--- config.mk ---
export PLATFORM = ihp-sg13g2
export DESIGN_NAME = counter_game_sequencer
export DESIGN_NICKNAME = d
export VERILOG_FILES = /design/src/rtl/counter_game_sequencer.sv
export SDC_FILE = /design/constraint.sdc
export NUM_CORES = 1
export LEC_CHECK = 0
export BUFFER_PORTS_ARGS = -buffer_cell sg13g2_buf_2
export CAP_MARGIN = 20
export CORE_UTILIZATION = 35
export CTS_BUF_LIST = sg13g2_buf_2 sg13g2_buf_4 sg13g2_buf_8
export DETAILED_ROUTE_END_ITERATION = 16
export PLACE_DENSITY = 0.61
export SYNTH_ARGS = -nofsm -noshare
export SYNTH_HDL_FRONTEND = slang
export SYNTH_SLANG_ARGS = --single-unit
--- constraint.sdc ---
create_clock -name i_clk -period 2.2 [get_ports i_clk]
set_input_delay 0.11 -clock i_clk [delete_from_list [all_inputs] [get_ports i_clk]]
set_output_delay 0.11 -clock i_clk [all_outputs]
set_load 0.02 [all_outputs]
--- src/rtl/counter_game_sequencer.sv ---
// counter_game_sequencer: plays a counter through CLEAR/INIT/RUN from a programmable step table,
// latching the game result and ending a runaway game with a watchdog.
module counter_game_sequencer #(
    parameter int NSTEPS = 4,
    parameter int WDOG   = 255
) (
    input  logic       i_clk,
    input  logic       i_rst_n,
    input  logic       i_start,
    input  logic       i_abort,
    input  logic       i_cfg_we,
    input  logic [2:0] i_cfg_addr,
    input  logic [5:0] i_cfg_data,
    input  logic       i_gameover,
    input  logic [1:0] i_who,
    output logic       o_cnt_rst,
    output logic       o_init,
    output logic [3:0] o_load,
    output logic [1:0] o_control,
    output logic       o_busy,
    output logic       o_done,
    output logic [1:0] o_result,
    output logic       o_timeout
);
    typedef enum logic [2:0] {S_IDLE, S_CLEAR, S_INIT, S_RUN, S_DONE} state_t;

    state_t     r_state;
    logic [5:0] r_step [4];
    logic [3:0] r_load;
    logic [1:0] r_ptr;
    logic [3:0] r_dwell;
    logic [7:0] r_wdog;
    logic [1:0] w_next_ptr;
    logic       w_cfg_ok;

    assign w_next_ptr = (r_ptr == 2'(NSTEPS - 1)) ? 2'd0 : r_ptr + 2'd1;
    assign w_cfg_ok   = i_cfg_we && (r_state == S_IDLE || r_state == S_DONE) && i_cfg_addr <= 3'd4;

    always_ff @(posedge i_clk or negedge i_rst_n) begin
        if (!i_rst_n) begin
            for (int i = 0; i < 4; i++) r_step[i] <= '0;
            r_load <= '0;
        end else if (w_cfg_ok) begin
            if (i_cfg_addr[2]) r_load <= i_cfg_data[3:0];
            else r_step[i_cfg_addr[1:0]] <= i_cfg_data;
        end
    end

    always_ff @(posedge i_clk or negedge i_rst_n) begin
        if (!i_rst_n) begin
            r_state   <= S_IDLE;
            r_ptr     <= '0;
            r_dwell   <= '0;
            r_wdog    <= '0;
            o_cnt_rst <= 1'b1;
            o_init    <= 1'b0;
            o_load    <= '0;
            o_control <= '0;
            o_busy    <= 1'b0;
            o_done    <= 1'b0;
            o_result  <= '0;
            o_timeout <= 1'b0;
        end else if (i_abort) begin
            r_state   <= S_IDLE;
            o_cnt_rst <= 1'b1;
            o_init    <= 1'b0;
            o_load    <= '0;
            o_control <= '0;
            o_busy    <= 1'b0;
            o_done    <= 1'b0;
            o_result  <= '0;
            o_timeout <= 1'b0;
        end else begin
            case (r_state)
                S_IDLE, S_DONE: begin
                    if (i_start) begin
                        r_state   <= S_CLEAR;
                        o_cnt_rst <= 1'b0;
                        o_busy    <= 1'b1;
                        o_done    <= 1'b0;
                    end
                end
                S_CLEAR: begin
                    r_state   <= S_INIT;
                    o_cnt_rst <= 1'b1;
                    o_init    <= 1'b1;
                    o_load    <= r_load;
                    o_control <= r_step[0][5:4];
                    r_ptr     <= '0;
                    r_dwell   <= r_step[0][3:0];
                    r_wdog    <= '0;
                end
                S_INIT: begin
                    r_state <= S_RUN;
                    o_init  <= 1'b0;
                end
                S_RUN: begin
                    // GAMEOVER outranks the watchdog; CONTROL is left frozen on either exit
                    if (i_gameover || r_wdog == 8'(WDOG - 1)) begin
                        r_state   <= S_DONE;
                        o_busy    <= 1'b0;
                        o_done    <= 1'b1;
                        o_result  <= i_gameover ? i_who : 2'b00;
                        o_timeout <= !i_gameover;
                    end else begin
                        r_wdog <= r_wdog + 8'd1;
                        if (r_dwell == 4'd0) begin
                            r_ptr     <= w_next_ptr;
                            r_dwell   <= r_step[w_next_ptr][3:0];
                            o_control <= r_step[w_next_ptr][5:4];
                        end else begin
                            r_dwell <= r_dwell - 4'd1;
                        end
                    end
                end
                default: r_state <= S_IDLE;
            endcase
        end
    end
endmodule

==> results.yml <==
sta:
  fin_tns_setup_ps: 0
  finalMaxSlewViolations: 0
  finalCriticalPeriod_ps: 1500
  fin_ws_ps: 699
  drv_fanout: 1
  skew_ps: 3.29
  fmax_mhz: 666
  worst_slew_margin_rel_pct: 83.7
  worst_pin_slew_ps: 409
  finalCritPeriodShare_pct: 68.2
  setup_viol: 0
  hold-worst-slack_ps: 23.8
  rsz0062_at_grt: "false"
  hold_viol: 0
worst_setup_path:
  worst-r2r-cell-count: 6
  startpoint_type: "flip-flop"
  timing.rr.end: "r_dwell[0]"
  r2r_start: "r_wdog[3]"
  critPathRequiredTime_ps: 2400
  cp_max_fo: 8
  crit_type: "flip-flop to flip-flop"
  arrival_ps: 1700
  reg2reg_slack_ps: 700
  cp-end-kind: "flip-flop"
placed_design:
  dp_hpwl_um: 6570
  place_congestion: 0.505
  dp_cells: 298
  pre_cts_ws_ps: 743
  port_buffers: 29
routing:
  drtAntennaViolNets: 0
  metal2Wirelength_um: 4630
  viasPerCell: 6.57
  wl_metal4_um: 83
  dr.max_layer_used: "Metal4"
  drc: 0
  drt_iter0_markers: 102
  wl_metal3_um: 4140
  via_count: 2174
  wl_per_cell_um: 26.8
  dr.pass1.iters: 4
  drt-total-wl_um: 8860
pwr:
  ir_drop_uv: 5400
  power_density_nw_per_um2: 530
  power.total_mw: 3.21
  p_leak_nw: 542
synthesis:
  avgSynthCellArea_um2: 19.6
  synth-seq-cells: 58
  synth_cell_type_count: 29
  syn_area_um2: 5180
  synth_cells: 264
  yosys_warnings: 1
  ys_seq_area_share_pct: 54.8
  syn_nets: 281
die:
  dieArea_um2: 24500
  rows: 31
  initial_core_util_pct: 36.6
  die_x_um: 157
  num_tap_cells: 0
  die_h_um: 157
  ios: 30
  core_um2: 14200
final_layout:
  num_antenna_cells: 0
  drive_gt1_share_pct: 15.7
  layout.cells.non_filler: 331
  final_nets: 344
  syn_to_final_growth_pct: 16.7
worst_hold_path:
  holdPathEnd: "r_step[12]"
  hold_depth: 2
  hp-class: "input pin to flip-flop"
  min-delay-start: "i_cfg_data[0]"
run_status:
  violations: "fanout limit"
  status: "complete, but fails checks"
global_route:
  grt_pass1_vias: 2290
  grt_max_degree: 17
  grt_pass1_wl_um: 14500
  grt_usage_pct: 5.24
  grt_overflow: 0
  antenna_found_initial: 0
clock_network:
  path_clk_slew_ps: 30
  h-tree-depth: 4
  root_buffer: "buf_4"
  cts_tree: "built"
  cts_setup_buffers: 0
  clkLatencyLatePin_ps: 330
  clock-sinks: 58
  cts_resized: 0
  clk_path_buf_depth: 2
  cts_hold_buf: 8
  cts_made_buffers: 17
run:
  drv_cap: 0
[synthesized netlist by cell type, drive strengths merged]
| master | count | area share [%] |
|---|---|---|
| dfrbpq | 58 | 55 |
| mux2 | 30 | 11 |
| nand2 | 23 | 3.2 |
| o21ai | 22 | 3.9 |
| a21oi | 20 | 3.5 |
| nor2 | 15 | 2.2 |
| buf | 13 | 2.3 |
| inv | 12 | 1.3 |
| nor3 | 10 | 2.2 |
| nor4 | 9 | 2.1 |
| nand3 | 7 | 1.2 |
| and2 | 6 | 1.1 |
| mux4 | 6 | 4.4 |
| a21o | 5 | 1.2 |
| a22oi | 5 | 1.0 |
| nand4 | 4 | 0.84 |
| nor2b | 4 | 0.70 |
| a221oi | 3 | 0.84 |
| and4 | 3 | 0.84 |
| nand3b | 3 | 0.74 |
| or2 | 3 | 0.53 |
| nand2b | 2 | 0.35 |
| xnor2 | 1 | 0.28 |
[cell type report]
type | count | area [µm²]
Timing Repair Buffer | 57 | 557
Inverter | 12 | 65.3
Fill cell | 854 | 8130
Multi-Input combinational cell | 181 | 2160
Clock buffer | 17 | 392
Sequential cell | 58 | 2840
Clock inverter | 6 | 32.7
[worst max-delay path: stages, from the launching register on]
cell and delay (ps):
dfrbpq_1 230, and4_1 190, nand4_1 210, a22oi_1 360, buf_1 230, a21oi_1 60, a22oi_1 80
[flip-flops by register name, indices dropped and copies added (netlist names), 2 cells and up]
signal	count
r_wdog	8
r_state	3
o_result	2
r_step	24
r_ptr	2
o_control	2
r_dwell	4
r_load	4
o_load	4
[through the flow]
stage	instance area (µm²)	util (%)
2_1_floorplan	5180	-
4_1_cts	6010	42.4
3_3_place_gp	5460	38.5
5_1_grt	6050	42.7
3_5_place_dp	5460	38.5
6_report	6050	42.7
[worst max-delay path by stage]
stage	start	to	slack, ps	depth (start not counted)
2_1_floorplan	r_wdog[2]	r_wdog[6]	1110	5
3_3_place_gp	r_wdog[4]	r_dwell[1]	750	6
5_1_grt	r_wdog[2]	r_dwell[2]	560	6
4_1_cts	r_wdog[2]	r_dwell[0]	720	6
3_5_place_dp	r_wdog[2]	r_dwell[0]	740	6
6_report	r_wdog[3]	r_dwell[0]	700	6
[power breakdown]
group | switching [mW] | internal, mW | total (mW)
Sequential | 0.118 | 1.74 | 1.86
Clock | 0.302 | 0.554 | 0.857
Combinational | 0.205 | 0.289 | 0.494
Total | 0.624 | 2.58 | 3.21
[metal layers]
layer | track usage (%) | vias up
Metal5 | 0 | -
Metal2 | 12.1 | 1014
Metal3 | 9.10 | 21
Metal1 | - | 1139
Metal4 | 0 | 0
[cell families after synthesis]
logic type,after synthesis,share of synthesized area [%]
simple gates,89,15.9
flops,58,54.8
compound gates,55,10.5
mux,36,15.0
buf+inv,25,3.54
xor+xnor,1,0.280
[cell usage in the layout (no fill, tap or decap), types with 5 or more instances in the layout]
master / n
a21o_1: 5
mux2_1: 29
buf_8: 16
a21oi_1: 20
buf_1: 18
nor3_1: 7
a22oi_1: 5
nand3_1: 7
o21ai_1: 22
nor4_1: 8
dfrbpq_1: 58
nor2_1: 14
and2_1: 6
mux4_1: 6
dlygate4sd3_1: 10
nand2_1: 23
buf_2: 29
inv_1: 18
No activity file was read; power rests on OpenSTA's default activity.
